--- src/rtl/simon_pkg.sv ---
// Shared types, default timings and the RAND fold helper for the Simon game engine.
package simon_pkg;

  typedef enum logic [2:0] {
    ST_IDLE,
    ST_EXTEND,
    ST_SHOW_ON,
    ST_SHOW_OFF,
    ST_WAIT_IN,
    ST_PAUSE,
    ST_WIN,
    ST_LOSE
  } state_t;

  localparam int DEF_SHOW_CYCLES    = 25_000_000;
  localparam int DEF_GAP_CYCLES     = 12_500_000;
  localparam int DEF_TIMEOUT_CYCLES = 150_000_000;

  // RAND is always below 2*n, so one conditional subtraction maps it into range.
  function automatic int unsigned fold_rand(input int unsigned r, input int unsigned n);
    return (r >= n) ? r - n : r;
  endfunction

  function automatic int unsigned max2(input int unsigned a, input int unsigned b);
    return (a > b) ? a : b;
  endfunction

endpackage

--- src/rtl/simon_tick_timer.sv ---
// Loadable down-counter shared by every timed game phase; load wins over counting,
// and done is high in an enabled cycle once the count has reached zero.
module simon_tick_timer #(
  parameter int W = 8
) (
  input  logic         clk,
  input  logic         rst,
  input  logic         load,
  input  logic [W-1:0] load_val,
  input  logic         en,
  output logic         done
);

  logic [W-1:0] cnt;

  always_ff @(posedge clk or posedge rst) begin
    if (rst) begin
      cnt <= '0;
    end else if (load) begin
      cnt <= load_val;
    end else if (en && (cnt != '0)) begin
      cnt <= cnt - W'(1);
    end
  end

  assign done = en && (cnt == '0);

endmodule

--- src/rtl/simon_core.sv ---
// Parametrised Simon game engine: grows, plays back and checks a button sequence, tracks best score.
// Optional per-press input timeout is built only when SIMON_TIMEOUT_EN is defined.
module simon_core
  import simon_pkg::*;
#(
  parameter int NUM_BUTTONS    = 4,
  parameter int DEPTH          = 16,
  parameter int SHOW_CYCLES    = DEF_SHOW_CYCLES,
  parameter int GAP_CYCLES     = DEF_GAP_CYCLES,
  parameter int TIMEOUT_CYCLES = DEF_TIMEOUT_CYCLES
) (
  input  logic                           CLK,
  input  logic                           RST,
  input  logic                           START,
  input  logic [$clog2(NUM_BUTTONS)-1:0] IN,
  input  logic                           IN_VALID,
  input  logic [$clog2(NUM_BUTTONS)-1:0] RAND,
  output logic [$clog2(NUM_BUTTONS)-1:0] OUT,
  output logic                           OUT_ENA,
  output logic                           WIN,
  output logic                           LOSE,
  output logic                           HS,
  output logic [$clog2(DEPTH+1)-1:0]     LEVEL,
  output logic [$clog2(DEPTH+1)-1:0]     BEST,
  output logic                           BUSY
);

  localparam int BTN_W = $clog2(NUM_BUTTONS);
  localparam int LVL_W = $clog2(DEPTH + 1);
  localparam int IDX_W = (DEPTH > 1) ? $clog2(DEPTH) : 1;
`ifdef SIMON_TIMEOUT_EN
  localparam int MAX_CNT = max2(max2(SHOW_CYCLES, GAP_CYCLES), TIMEOUT_CYCLES);
`else
  localparam int MAX_CNT = max2(SHOW_CYCLES, GAP_CYCLES);
`endif
  localparam int CNT_W = $clog2(MAX_CNT + 1);

  localparam logic [CNT_W-1:0] SHOW_LD = CNT_W'(SHOW_CYCLES - 1);
  localparam logic [CNT_W-1:0] GAP_LD  = CNT_W'(GAP_CYCLES - 1);
`ifdef SIMON_TIMEOUT_EN
  localparam logic [CNT_W-1:0] WAIT_LD = CNT_W'(TIMEOUT_CYCLES - 1);
`else
  localparam logic [CNT_W-1:0] WAIT_LD = '0;
`endif

  if (NUM_BUTTONS < 2 || DEPTH < 1 || SHOW_CYCLES < 1 || GAP_CYCLES < 1 || TIMEOUT_CYCLES < 1) begin : g_bad_param
    $error("simon_core: illegal parameter value");
  end

  state_t             state, state_n;
  logic [LVL_W-1:0]   level, level_n;
  logic [LVL_W-1:0]   idx, idx_n, idx_inc;
  logic [LVL_W-1:0]   best, score;
  logic               hs, hs_clr, score_vld;
  logic               mem_wr;
  logic               t_load, t_en, t_done;
  logic [CNT_W-1:0]   t_val;
  logic [BTN_W-1:0]   mem [DEPTH];
  logic [BTN_W-1:0]   cur_btn, rand_fold;
  logic               in_ok;

  assign idx_inc   = idx + LVL_W'(1);
  assign cur_btn   = mem[idx[IDX_W-1:0]];
  assign rand_fold = BTN_W'(fold_rand(32'(RAND), NUM_BUTTONS));

  // With a power-of-two button count every encoding is a real button.
  if (NUM_BUTTONS == (1 << BTN_W)) begin : g_in_full
    assign in_ok = 1'b1;
  end else begin : g_in_part
    assign in_ok = (IN < BTN_W'(NUM_BUTTONS));
  end

`ifdef SIMON_TIMEOUT_EN
  assign t_en = (state == ST_SHOW_ON) || (state == ST_SHOW_OFF) ||
                (state == ST_PAUSE) || (state == ST_WAIT_IN);
`else
  assign t_en = (state == ST_SHOW_ON) || (state == ST_SHOW_OFF) || (state == ST_PAUSE);
`endif

  simon_tick_timer #(.W(CNT_W)) u_timer (
    .clk      (CLK),
    .rst      (RST),
    .load     (t_load),
    .load_val (t_val),
    .en       (t_en),
    .done     (t_done)
  );

  always_comb begin
    state_n   = state;
    level_n   = level;
    idx_n     = idx;
    t_load    = 1'b0;
    t_val     = '0;
    mem_wr    = 1'b0;
    hs_clr    = 1'b0;
    score_vld = 1'b0;
    score     = '0;
    case (state)
      ST_IDLE, ST_WIN, ST_LOSE: begin
        if (START) begin
          state_n = ST_EXTEND;
          level_n = '0;
          hs_clr  = 1'b1;
        end
      end
      ST_EXTEND: begin
        mem_wr  = 1'b1;
        level_n = level + LVL_W'(1);
        idx_n   = '0;
        state_n = ST_SHOW_ON;
        t_load  = 1'b1;
        t_val   = SHOW_LD;
      end
      ST_SHOW_ON: begin
        if (t_done) begin
          state_n = ST_SHOW_OFF;
          t_load  = 1'b1;
          t_val   = GAP_LD;
        end
      end
      ST_SHOW_OFF: begin
        if (t_done) begin
          t_load = 1'b1;
          if (idx_inc == level) begin
            idx_n   = '0;
            state_n = ST_WAIT_IN;
            t_val   = WAIT_LD;
          end else begin
            idx_n   = idx_inc;
            state_n = ST_SHOW_ON;
            t_val   = SHOW_LD;
          end
        end
      end
      ST_WAIT_IN: begin
        if (IN_VALID && in_ok) begin
          if (IN == cur_btn) begin
            if (idx_inc == level) begin
              if (level == LVL_W'(DEPTH)) begin
                state_n   = ST_WIN;
                score_vld = 1'b1;
                score     = LVL_W'(DEPTH);
              end else begin
                state_n = ST_PAUSE;
                t_load  = 1'b1;
                t_val   = GAP_LD;
              end
            end else begin
              idx_n  = idx_inc;
              t_load = 1'b1;
              t_val  = WAIT_LD;
            end
          end else begin
            state_n   = ST_LOSE;
            score_vld = 1'b1;
            score     = level - LVL_W'(1);
          end
        end
`ifdef SIMON_TIMEOUT_EN
        else if (t_done) begin
          state_n   = ST_LOSE;
          score_vld = 1'b1;
          score     = level - LVL_W'(1);
        end
`endif
      end
      ST_PAUSE: begin
        if (t_done) begin
          state_n = ST_EXTEND;
        end
      end
      default: state_n = ST_IDLE;
    endcase
  end

  always_ff @(posedge CLK or posedge RST) begin
    if (RST) begin
      state <= ST_IDLE;
      level <= '0;
      idx   <= '0;
      best  <= '0;
      hs    <= 1'b0;
    end else begin
      state <= state_n;
      level <= level_n;
      idx   <= idx_n;
      if (hs_clr) begin
        hs <= 1'b0;
      end else if (score_vld && (score > best)) begin
        best <= score;
        hs   <= 1'b1;
      end
    end
  end

  // Sequence storage needs no reset: entries are always written before they are read.
  always_ff @(posedge CLK) begin
    if (mem_wr) begin
      mem[level[IDX_W-1:0]] <= rand_fold;
    end
  end

  assign OUT_ENA = (state == ST_SHOW_ON);
  assign OUT     = OUT_ENA ? cur_btn : '0;
  assign WIN     = (state == ST_WIN);
  assign LOSE    = (state == ST_LOSE);
  assign BUSY    = !((state == ST_IDLE) || (state == ST_WIN) || (state == ST_LOSE));
  assign HS      = hs;
  assign LEVEL   = level;
  assign BEST    = best;

endmodule
--- config.mk ---
export PLATFORM = asap7
export DESIGN_NAME = simon_core
export DESIGN_NICKNAME = d
export VERILOG_FILES = /design/src/rtl/simon_pkg.sv /design/src/rtl/simon_tick_timer.sv /design/src/rtl/simon_core.sv
export SDC_FILE = /design/constraint.sdc
export NUM_CORES = 1
export LEC_CHECK = 0
export ABC_AREA = 1
export BUFFER_PORTS_ARGS = -buffer_cell BUFx4_ASAP7_75t_R
export CORE_MARGIN = 1.5
export CORE_UTILIZATION = 30
export CORNER = TC
export DETAILED_ROUTE_END_ITERATION = 10
export GPL_TIMING_DRIVEN = 0
export SLEW_MARGIN = 20
export SYNTH_ARGS = -nofsm -noshare
export SYNTH_HDL_FRONTEND = slang
export SYNTH_SLANG_ARGS = --single-unit
--- constraint.sdc ---
# times in ps, capacitances in fF
create_clock -name CLK -period 555 [get_ports CLK]
set_input_delay 111 -clock CLK [delete_from_list [all_inputs] [get_ports CLK]]
set_output_delay 111 -clock CLK [all_outputs]
set_load 0.5 [all_outputs]
* Word level (Yosys, flattened, before mapping)
Memories as Yosys holds them, arrays and structs flattened.
Cells that the tools add are included.
** Storage, ports and cells
- Word-level logic and storage cells :: 104
- RAM bits :: 32
- ROM bits :: 0
- Output and inout bits :: 17
- Bits of input ports :: 8
- Memories :: 1
- Bits in latches :: 0
- Register bits :: 44
** Memory list
- mem :: depth 16, width 2, read ports 1, clocked after Yosys merged registers in 0, wr ports 1, line simon_core.sv:58 : logic [BTN_W-1:0] mem [DEPTH];
** Operators by class
- $lt $le $gt $ge :: 1
- Bitwise gates (word level) :: 1
- Multiplexer cells :: 52
- Shift-type cells :: 0
- $mul :: 0
- Div/mod/pow operators :: 0
- Eq/ne operators :: 18
- Add/sub/neg operators :: 4
- Reductions and logical operators :: 21
** Operators with widths (number)
- 25-bit 2-to-1 mux :: 7
- 25-bit case mux with 4 select lines :: 1
- 5-bit 2-to-1 mux :: 11
- 24-bit 2-to-1 mux :: 2
- 25-bit logical NOT :: 1
- 25-bit nonzero test :: 1
- 25-bit by 1-bit subtractor with 25-bit output, second input constant :: 1
- 3-bit 2-to-1 mux :: 8
- 3-bit case mux with 6 select lines :: 1
- 1-bit 2-to-1 mux :: 17
- 5-bit case mux with 3 select lines :: 1
- 3-bit equality test, second input constant :: 4
- 2-bit inequality test, second input constant :: 6
- 5-bit by 1-bit adder with 5-bit output, second input constant :: 2
- 5-bit case mux with 2 select lines :: 1
- 3-bit by 2-bit equality test with 1-bit output, second input constant :: 2
- 6-bit AND reduction :: 1
- 2-bit nonzero test :: 3
- 5-bit equality test :: 1
- 5-bit equality test, second input constant :: 1
- 5-bit greater-than comparator :: 1
- 5-bit AND reduction :: 1
- 5-bit by 1-bit subtractor with 5-bit output, second input constant :: 1
- 1-bit logical OR :: 4
- 14 further kinds :: 18

* Depth between registers and ports, before layout
Gate-level depths: netlist of run 1.
- Depth in word-level cells :: 10
- Mapped depth :: 16
- Depth with buffers taken out :: 15

* Hierarchy
A second synthesis of run 1 with hierarchy kept.
** Unflattened totals
- Cell total of the unflattened synthesis :: 740
- Area total of the unflattened synthesis :: 89.142 um^2
** By module, submodules not included
- simon_core :: cells each 478, area an instance 56.454 um^2, times used 1
- simon_tick_timer :: cells each 262, area an instance 32.688 um^2, times used 1

* Least setup slack after synthesis of run 1
OpenSTA, ideal clock, no wires.
- Path kind :: reg2reg
- Start point :: register idx[0]
- End point :: register u_timer.cnt[0]
- Clock period less this slack :: 418.2 ps
- Setup time :: 28.4 ps
- Data arrival time :: 389.8 ps
- Setup slack :: 136.8 ps
- Cell stages (with the launch flop) :: 17
- Buffers on the path :: 2
- Cell sequence :: DFFASRHQNx1 > BUFx6f > INVx8 > BUFx12f > NOR2x1 > OAI21x1 > AND3x4 > NOR2x2 > OAI21x1 > NAND2x1 > NOR2x1 > OAI21x1 > OAI21x1 > INVx1 > NAND2x1 > OAI21x1 > OAI21x1
** On the way
- Word-level cells in the longest chain between the ends :: 7
- Elaborated cells between the ends (all ways) :: 16
- Those cells by class :: add/sub (1); eq/ne (2); mux (11); reduce/logical (1); memory (1)
** RTL lines
- start: declaration :: line simon_core.sv:52 : logic [LVL_W-1:0] idx, idx_n, idx_inc;
- start signal: assignment :: line simon_core.sv:187 : idx <= idx_n;
- 5-bit by 1-bit adder with 5-bit output :: line simon_core.sv:62 : assign idx_inc = idx + LVL_W'(1);
- 5-bit equality test :: line simon_core.sv:125, simon_core.sv:139
- 25-bit 2-to-1 mux / 1-bit 2-to-1 mux (equally long branches) :: line simon_core.sv:139 : if (idx_inc == level) begin
- 25-bit 2-to-1 mux / 1-bit 2-to-1 mux (equally long branches) :: line simon_core.sv:138 : if (IN == cur_btn) begin
- 25-bit 2-to-1 mux / 1-bit 2-to-1 mux (equally long branches) :: line simon_core.sv:137 : if (IN_VALID && in_ok) begin
- 25-bit case mux with 4 select lines / 1-bit case mux with 3 select lines (equally long branches) :: line simon_core.sv:99 : case (state)
- 25-bit 2-to-1 mux / 2-bit nonzero test (equally long branches)
- end signal: assignment :: line simon_tick_timer.sv:20 : cnt <= load_val;
- end signal: assignment :: line simon_tick_timer.sv:22 : cnt <= cnt - W'(1);
- end: declaration :: line simon_tick_timer.sv:14 : logic [W-1:0] cnt;
Several ways; a longest one is shown, not always the timed one.
A chain may end at the register's enable or synchronous reset.

* Worst setup path in the final report of run 1
- Start point :: register idx[0]
- End point :: register u_timer.cnt[2]
The elaborated chain is that of the path after synthesis.

==> results of run 1 <==
[worst max-delay path, delay by kind of cell, from the launching register on]
kind / cells / cell delay [ps]
AO/OA/AOI/OAI: 5 / 125
buffers and inverters: 4 / 107
flip-flops: 1 / 64
AND/OR/NAND/NOR: 7 / 156
[logic make-up after synthesis]
group | count (synthesis) | synth area share
buf+inv | 98 | 0.0753
xor+xnor | 29 | 0.0591
simple gates | 264 | 0.310
other cells | 1 | 0.000556
compound gates | 167 | 0.225
flops | 76 | 0.331
[final timing paths]
kind,start,endpoint,depth (start not counted)
worst min-delay path,RST,LEVEL[3],2
worst max register to register,idx[0],u_timer.cnt[2],16
min in group CLK,HS,HS,1
max in group asynchronous,RST,u_timer.cnt[22],3
worst max-delay path,idx[0],u_timer.cnt[2],16
worst min register to register,HS,HS,1
[power by group through the flow]
stage | Sequential [uW] | Combinational, uW | Clock, uW
after floorplan | 262 | 482 | 0
after global placement | 268 | 551 | 0
after detailed placement | 267 | 556 | 0
after CTS | 262 | 557 | 130
after global routing | 265 | 581 | 135
final | 261 | 551 | 127
[area by class of cell]
class	count	area share
plain buffers	24	0.0285
clock buffers	10	0.0152
clock inverters	6	0.0127
inverters	74	0.0378
multi-input cells	460	0.522
flip-flops and latches	76	0.291
well taps	118	0.0385
tie cells	44	0.0215
repair buffers	26	0.0323
[metrics by stage]
| stage | area, um^2 | setup WS [ps] |
|---|---|---|
| after floorplan | 80.5 | 137 |
| after global placement | 86.4 | 78.1 |
| after detailed placement | 86.9 | 75.9 |
| after CTS | 89.4 | 75.0 |
| after global routing | 89.4 | 56.6 |
| final | 89.4 | 72.7 |
[layer usage]
metal | vias to the layer above | track usage
M5 | 0 | 0.0138
M2 | 2915 | 0.132
M6 | 0 | 0
M1 | 2159 | -
M4 | 29 | 0.0134
M7 | - | 0
M3 | 156 | 0.0967
[layout by cell type (no fill, tap or decap), types with 2 or more instances in the layout]
cell / instances
NOR2x1: 97
INVx1: 70
NAND2x1: 63
AO21x1: 54
OAI21x1: 50
AOI21x1: 46
DFFASRHQNx1: 44
TIEHIx1: 44
AND2x2: 38
BUFx4: 33
DFFHQNx1: 32
AND3x1: 26
XOR2x2: 26
OA21x2: 15
BUFx2: 11
OR2x2: 11
NAND3x1: 9
AND4x1: 7
BUFx6f: 6
OR3x1: 5
INVx6: 4
BUFx3: 3
INVx2: 3
XNOR2x2: 3
BUFx4f: 3
NOR3x1: 3
AO32x1: 2
NOR2x2: 2
[registers in the layout (all words and copies together) (netlist names)]
register	flops
BEST	5
HS	1
LEVEL	5
idx	5
mem	32
state	3
u_timer.cnt	25
==> reports/qor.yml, run 1 <==
sta:
  slew_violations: 0
  hold_slack_ps: 59.8
  fin_crit_sh: 0.869
  rsz0062_at_grt: "false"
  fin_tns_setup_ps: 0
  finalHoldViolations: 0
  tightest_slew_ps: 110
  fin_skew_ps: 6.79
  finalSetupViolCount: 0
  min_period_ps: 482
  slew_headroom: 0.656
  max_freq_ghz: 2.07
place:
  portBuffers: 24
  hpwlAfterDp_um: 1210
  gp_congestion: 0.560
  placed_cells: 822
synth:
  synth.distinct_cells: 31
  ys.warnings.count: 1
  netlist_instances: 635
  synth_area_leader_cell: "DFFASRHQNx1"
  synthFlopType: "DFFASRHQNx1"
  synth_top_area_share: 0.212
  ys_seq_area_frac: 0.331
  ys_top_cells_by_count: "NOR2x1 (97), INVx1 (71), NAND2x1 (63), AO21x1 (54), OAI21x1 (50)"
  syn_area_um2: 78.7
  synth_most_common_cell: "NOR2x1"
  async_flop_share: 0.579
  synthTopCellsByArea: "DFFASRHQNx1 (21%), DFFHQNx1 (12%), NOR2x1 (11%)"
  synth_seq_cells: 76
  synth.avg_cell_area_um2: 0.124
final_layout:
  nets: 723
  fill_cells: 1299
  multi_input_area_um2: 46.7
  drive_gt1_frac: 0.231
  final_cells: 838
  ff_latch_area_um2: 26.0
  area_delta_synth_final_pct: 13.6
  final_util: 0.347
  antenna_cells: 0
power:
  internal_power_uw: 516
  fin_total_pwr_uw: 939
  clkPwrFrac: 0.135
  power_frac_seq: 0.278
  leakagePower_uw: 0.0751
  irDropWorstVdd_mv: 3.16
  share_comb_of_total_power: 0.587
  p_per_area_nw_per_um2: 10500
  p_sw_uw: 423
  swShare: 0.450
run:
  maxCapViolCount: 0
global_route:
  grtUsageTotal: 0.0523
  grt_max_degree: 18
  grt_pass1_vias: 4797
  grt_pass1_wl_um: 2480
  grt_overflow: 0
critical_path:
  rrSetupSlack_ps: 73
  worst_path_most_repeated_cell: "OAI21x1"
  cpPeakStageDelay_ps: 64
  start_kind: "flop"
  crit_path_max_fanout: 10
  end_kind: "flop"
  cp_data_required_time_ps: 605
  path_cells: "BUFx6f -> INVx8 -> BUFx12f -> NOR2x1 -> OAI21x1 -> AND3x4 -> NOR2x2 -> OAI21x1 -> NAND2x1 -> NOR2x1 -> OAI21x1 -> OAI21x1 -> NOR2x2 -> BUFx4f -> AND2x2 -> AOI21x1"
  path_class: "flop to flop"
  worstPathArrival_ps: 533
  slowest_stage: "DFFASRHQNx1"
floorplan:
  io-pin-count: 25
  start_util: 0.306
  coreArea_um2: 257
  die_x_um: 19.2
  design.die.area_um2: 368
  chipHeight_um: 19.2
  core.rowCount: 59
drt:
  avgRoutedWirePerCell_um: 1.83
  wirelength_um: 1530
  drt-initial-drc-count: 121
  vias_per_cell: 6.28
  ant_nets: 0
  top_layer: "M5"
  first_pass_iters: 4
  wl_m4_um: 85
  route.m3.wl_um: 713
  wl_m2_um: 694
  drc: 0
  vias: 5259
clock_tree:
  clk_path_buf_depth: 2
  hold_buffers: 0
  root_buffer: "BUFx4"
  cts_made_buffers: 9
  ctsHtreeMaxLevel: 3
  insertion_delay_ps: 69
  cts_tree: "built"
  clock-sinks: 76
  post_cts_resized: 0
  postCtsSetupRepairBufs: 0
  cts.clk_slew.worst_paths_ps: 28
outcome:
  outcome: "completed"
hold_path:
  hp-class: "input port to async pin"
Note: power is estimated with default switching activity, not from simulation.
==> run 2: changes to the inputs <==
--- a/config.mk
+++ b/config.mk
@@ -12,6 +12,7 @@
 export CORNER = TC
 export DETAILED_ROUTE_END_ITERATION = 10
 export GPL_TIMING_DRIVEN = 0
+export REMOVE_ABC_BUFFERS = 1
 export SLEW_MARGIN = 20
 export SYNTH_ARGS = -nofsm -noshare
 export SYNTH_HDL_FRONTEND = slang
==> constraint.sdc (replaced) <==
# times in ps, capacitances in fF
create_clock -name CLK -period 410 [get_ports CLK]
set_input_delay 82 -clock CLK [delete_from_list [all_inputs] [get_ports CLK]]
set_output_delay 82 -clock CLK [all_outputs]
set_load 0.5 [all_outputs]
==> run 2 against run 1 <==
Global-route usage is 0.37 points higher. Cell area is 6.6% higher. Sequential share of layout area is 1.8 points lower. The run now ends with setup timing unresolved. Via count is 8.7% higher. Fmax is 9.6% higher. Flip-flop and latch count stayed put. Non-clock buffer count is 31 higher. Total power is 51% higher. Combinational power is 56% higher. Setup slack worse by 100 ps. Highest routed layer unchanged. Clock skew is 1.3 ps lower. Count of clock-buffer cells in the layout is 1 higher.
==> reports/qor.yml, run 2 (synthesized netlist as in run 1, its figures left out) <==
clock_tree:
  clock-sinks: 76  # unchanged
  ctsHtreeMaxLevel: 3  # unchanged
  cts_tree: "built"
  insertion_delay_ps: 67  # -2 ps
  root_buffer: "BUFx4"
  cts.clk_slew.worst_paths_ps: 29  # about the same
  clk_path_buf_depth: 2  # unchanged
  hold_buffers: 0  # unchanged
  cts_made_buffers: 9  # unchanged
critical_path:
  crit_path_max_fanout: 8  # -2
  worstPathArrival_ps: 488  # -45 ps
  path_class: "flop to flop"
  end_kind: "flop"
  crit_path_start: "idx[0]"
  rrSetupSlack_ps: -30  # -103 ps
  reg2reg_depth: 18  # +2
  timing.rr.end: "u_timer.cnt[16]"
  start_kind: "flop"
  r2r_start: "idx[0]"
  worstSetupEndpoint: "u_timer.cnt[16]"
  cp_data_required_time_ps: 458  # -147 ps
sta:
  slew_violations: 0  # unchanged
  max_freq_ghz: 2.27  # +9.6%
  tightest_slew_ps: 96.1  # -14.1 ps
  fin_crit_sh: 1.07  # +0.204
  rsz0062_at_grt: "true"
  slew_headroom: 0.700  # +0.0440
  fin_ws_ps: -30.0  # -103 ps
  min_period_ps: 440  # -42.3 ps
  finalSetupViolCount: 34  # +34
  finalHoldViolations: 0  # unchanged
  fin_skew_ps: 5.49  # -1.30 ps
  fin_tns_setup_ps: -730  # -730 ps
global_route:
  grt_overflow: 0  # unchanged
  grtUsageTotal: 0.0559  # +0.00368
  grt_max_degree: 19  # +1
  grt_pass1_wl_um: 2650  # +6.9%
  grt_pass1_vias: 5109  # +6.5%
drt:
  avgRoutedWirePerCell_um: 1.90  # +3.8%
  ant_nets: 0  # unchanged
  drc: 0  # unchanged
  drt-initial-drc-count: 66  # -45%
  vias_per_cell: 6.54  # +4.2%
  first_pass_iters: 3  # -1
  vias: 5716  # +8.7%
  wirelength_um: 1660  # +8.3%
floorplan:
  coreArea_um2: 257  # unchanged
  start_util: 0.306  # unchanged
  io-pin-count: 25  # unchanged
  die_x_um: 19.2  # unchanged
  chipHeight_um: 19.2  # unchanged
  design.die.area_um2: 368  # unchanged
  core.rowCount: 59  # unchanged
run:
  maxCapViolCount: 0  # unchanged
final_layout:
  nets: 759  # +5.0%
  antenna_cells: 0  # unchanged
  layout_commonest_cell: "NOR2x1"
  final_util: 0.371  # +0.0230
  largest_reg_flops: 32  # unchanged
  final_cell_mix: "NOR2x1 (91), INVx1 (64), NAND2x1 (55)"
  fill_cells: 1264  # -2.7%
  area_delta_synth_final_pct: 21.1
  drive_gt1_frac: 0.298  # +0.0671
outcome:
  violations: "setup timing"
  outcome: "finished with violations"
power:
  irDropWorstVdd_mv: 3.57  # +13%
  p_per_area_nw_per_um2: 14900  # +41%
  leakagePower_uw: 0.0855  # +14%
place:
  hpwlAfterDp_um: 1130  # -6.4%
  portBuffers: 24  # unchanged
  gp_congestion: 0.535  # -4.5%
hold_path:
  hp-class: "input port to async pin"
[run 2: cell types whose count changed in the layout (fill, tap and decap cells not counted), sizes merged]
cell,change
NAND2,+1
INV,+1
OAI21,+1
BUF,+32
NOR2,+1
[run 2: worst min path at each step]
| stage | to | cells past startpoint |
|---|---|---|
| floorplan | HS | 1 |
| global route | LEVEL[3] | 2 |
| CTS | LEVEL[3] | 2 |
| finish | LEVEL[3] | 2 |
| detailed placement | u_timer.cnt[0] | 1 |
| global placement | u_timer.cnt[0] | 1 |
[run 2: what timing repair did]
item / in CTS / in global routing
resized for setup: 49 / 7
setup buffers: 46 / 5
cloned: 5 / 1
pin swaps: 37 / 18
setup endpoints to repair: 41 / 39
[run 2: layout make-up]
cell class                      count  area (um^2)  share of cell area
Multi-Input combinational cell    463         48.4               0.507
Inverter                           74         3.60              0.0378
Clock inverter                      5        0.948             0.00994
Timing Repair inverter              2        0.248             0.00260
Sequential cell                    76         26.0               0.273
Tap cell                          118         3.44              0.0361
Clock buffer                       11         1.79              0.0188
Tie cell                           44         1.92              0.0202
Timing Repair Buffer               81         8.97              0.0941
[run 2: worst max-delay path, stage by stage, from the launching register on]
cell	delay [ps]
DFFASRHQNx1	74
BUFx6f	28
BUFx12f	22
INVx11	13
NOR2x2	10
OAI21x1	20
INVx1	14
OAI21x1	19
NOR2x2	16
OAI21x1	15
NAND2x1	16
NOR2x1	18
OAI21x1	22
OAI21x1	25
BUFx6f	25
NOR2x2	17
BUFx6f	26
AND2x2	21
AOI21x1	12
[run 2: routing by layer]
metal | global-route usage | part of all wire | wire, um
M4 | 0.00888 | 0.062 | 103
M5 | 0.0167 | 0.024 | 40
M7 | 0 | 0 | 0
M6 | 0 | 0 | 0
M3 | 0.107 | 0.47 | 788
M2 | 0.141 | 0.44 | 726
[run 2: report_power, final]
part,total (uW),switching (uW),internal (uW)
clock network,188,92.2,96.0
registers,366,70.3,296
logic,861,457,404
[run 2: through the flow]
step / worst slack, ps / total power [uW] / area [um^2] / hold WS (ps) / cells
after global placement: -407 / 1060 / 83.9 / 65.0 / 796
after CTS: -24.6 / 1400 / 94.3 / 31.5 / 868
after floorplan: -262 / 958 / 78.0 / 56.5 / 654
final: -30.0 / 1420 / 95.3 / 30.3 / 874
after global routing: -44.7 / 1470 / 95.3 / 28.6 / 874
after detailed placement: -401 / 1070 / 84.8 / 66.1 / 801
==> run 3: changes to the inputs <==
--- a/config.mk
+++ b/config.mk
@@ -13,6 +13,7 @@
 export DETAILED_ROUTE_END_ITERATION = 10
 export GPL_TIMING_DRIVEN = 0
 export REMOVE_ABC_BUFFERS = 1
+export SETUP_SLACK_MARGIN = 15.0
 export SLEW_MARGIN = 20
 export SYNTH_ARGS = -nofsm -noshare
 export SYNTH_HDL_FRONTEND = slang
==> run 3 against run 2 <==
The run still ends with setup timing unresolved. Sequential share of layout area shrank 0.14 points. Register-to-register slack gained 3 ps. Final cell count grew 0.69%. Flip-flop and latch count is the same. First-iteration DRC count grew 33%. Clock power is essentially flat. Core utilization grew 0.19 points. Cell area grew 0.50%.
==> reports/qor.yml, run 3 (synthesized netlist as in run 1, its figures left out) <==
drt:
  drc: 0  # unchanged
  vias_per_cell: 6.52  # -0.28%
  avgRoutedWirePerCell_um: 1.90  # +0.34%
  vias: 5739  # +0.40%
  ant_nets: 0  # unchanged
  first_pass_iters: 2  # -1
  drt-initial-drc-count: 88  # +33%
  wirelength_um: 1680  # +1.0%
critical_path:
  crit_path_max_fanout: 8  # unchanged
  worst_path_most_repeated_cell: "OAI21x1"
  end_kind: "flop"
  rrSetupSlack_ps: -27  # +3 ps
  cpPeakStageDelay_ps: 74  # about the same
  reg2reg_depth: 17  # -1
  start_kind: "flop"
  worst-path-stages: 17  # -1
  timing.rr.end: "u_timer.cnt[18]"
  path_buf_inv: 5  # -1
  path_class: "flop to flop"
  path_cells: "BUFx6f -> BUFx12f -> INVx11 -> NOR2x2 -> OAI21x1 -> AOI21x1 -> OAI21x1 -> NAND2x1 -> XOR2x2 -> NOR2x1 -> OAI21x1 -> OAI21x1 -> BUFx6f -> NOR2x2 -> BUFx6f -> AND2x2 -> AOI21x1"
  cp_data_required_time_ps: 459  # about the same
  worstPathArrival_ps: 486  # -2 ps
  crit_family: "buffers and inverters"
  slowest_stage: "DFFASRHQNx1"
  worstSetupEndpoint: "u_timer.cnt[18]"
  r2r_start: "idx[0]"
  crit_path_start: "idx[0]"
power:
  irDropWorstVdd_mv: 4.10  # +15%
  p_per_area_nw_per_um2: 14900  # +0.64%
  fin_total_pwr_uw: 1430  # +1.1%
  leakagePower_uw: 0.0863  # +0.92%
sta:
  finalHoldViolations: 0  # unchanged
  slew_headroom: 0.695  # -0.00500
  fin_tns_setup_ps: -683  # +47.6 ps
  fin_skew_ps: 5.42  # -0.0701 ps
  fin_ws_ps: -27.2  # +2.83 ps
  fin_crit_sh: 1.07  # -0.00690
  max_freq_ghz: 2.29  # +0.65%
  rsz0062_at_grt: "true"
  min_period_ps: 437  # -2.83 ps
  slew_violations: 0  # unchanged
  finalSetupViolCount: 39  # +15%
  tightest_slew_ps: 97.7  # +1.60 ps
final_layout:
  largest_reg_flops: 32  # unchanged
  final_util: 0.372  # +0.00187
  final_cell_mix: "NOR2x1 (92), INVx1 (65), NAND2x1 (55)"
  area_delta_synth_final_pct: 21.8
  drive_gt1_frac: 0.298  # about the same
  nets: 765  # +0.79%
  antenna_cells: 0  # unchanged
  layout_commonest_cell: "NOR2x1"
clock_tree:
  insertion_delay_ps: 67  # about the same
  clock-sinks: 76  # unchanged
  cts.clk_slew.worst_paths_ps: 29  # about the same
  cts_made_buffers: 9  # unchanged
  root_buffer: "BUFx4"
  cts_tree: "built"
  clk_path_buf_depth: 2  # unchanged
  ctsHtreeMaxLevel: 3  # unchanged
floorplan:
  die_x_um: 19.2  # unchanged
  io-pin-count: 25  # unchanged
  design.die.area_um2: 368  # unchanged
  chipHeight_um: 19.2  # unchanged
  core.rowCount: 59  # unchanged
  start_util: 0.306  # unchanged
  coreArea_um2: 257  # unchanged
global_route:
  grt_max_degree: 19  # unchanged
  grt_pass1_vias: 5134  # +0.49%
  grt_pass1_wl_um: 2660  # +0.11%
  grt_overflow: 0  # unchanged
  grtUsageTotal: 0.0560  # +0.0000743
place:
  pre_cts_slack_ps: -401  # unchanged
  gp_congestion: 0.535  # unchanged
  hpwlAfterDp_um: 1130  # unchanged
  portBuffers: 24  # unchanged
hold_path:
  hp-class: "input port to async pin"
outcome:
  violations: "setup timing"
  outcome: "finished with violations"
run:
  maxCapViolCount: 0  # unchanged
run 3: per-layer routing:
layer  vias to the layer above  GRT usage  wire (um)
M2                        3231      0.140        735
M7                           -          0          0
M5                           0     0.0167         40
M6                           0          0          0
M3                         230      0.107        803
M4                          29    0.00898         98
M1                        2249          -          -
run 3: how the worst min path moves through the flow:
stage | end | slack, ps | cells after the start
final | LEVEL[3] | 31 | 2
after global routing | LEVEL[3] | 29 | 2
after CTS | LEVEL[3] | 32 | 2
after detailed placement | u_timer.cnt[0] | 66 | 1
after global placement | u_timer.cnt[0] | 65 | 1
after floorplan | HS | 56 | 1
run 3: repair_timing:
| item | CTS | global route |
|---|---|---|
| cloned | 7 | 2 |
| gates resized for setup | 39 | 17 |
| hold buffers | 0 | 0 |
| setup buffers | 46 | 8 |
| setup endpoints to repair | 41 | 41 |
| pin swaps | 35 | 20 |
run 3: area by class of cell:
cell class | count | area (um^2)
Multi-Input combinational cell | 465 | 48.6
Clock inverter | 5 | 0.948
Clock buffer | 11 | 1.79
Timing Repair Buffer | 84 | 9.17
Tie cell | 44 | 1.92
Sequential cell | 76 | 26.0
Inverter | 74 | 3.60
Tap cell | 118 | 3.44
Fill cell | 1269 | 161
Timing Repair inverter | 3 | 0.321
run 3: per-stage QoR:
stage	hold WS, ps	instances	cell area (um^2)
after floorplan	56.5	654	78.0
after global placement	65.0	796	83.9
after detailed placement	66.1	801	84.8
after CTS	31.5	870	94.2
after global routing	28.6	880	95.8
final	30.6	880	95.8
run 3: where the power goes:
group | switching, uW | internal [uW]
clock network | 92.3 | 96.0
logic | 465 | 411
registers | 71.2 | 296
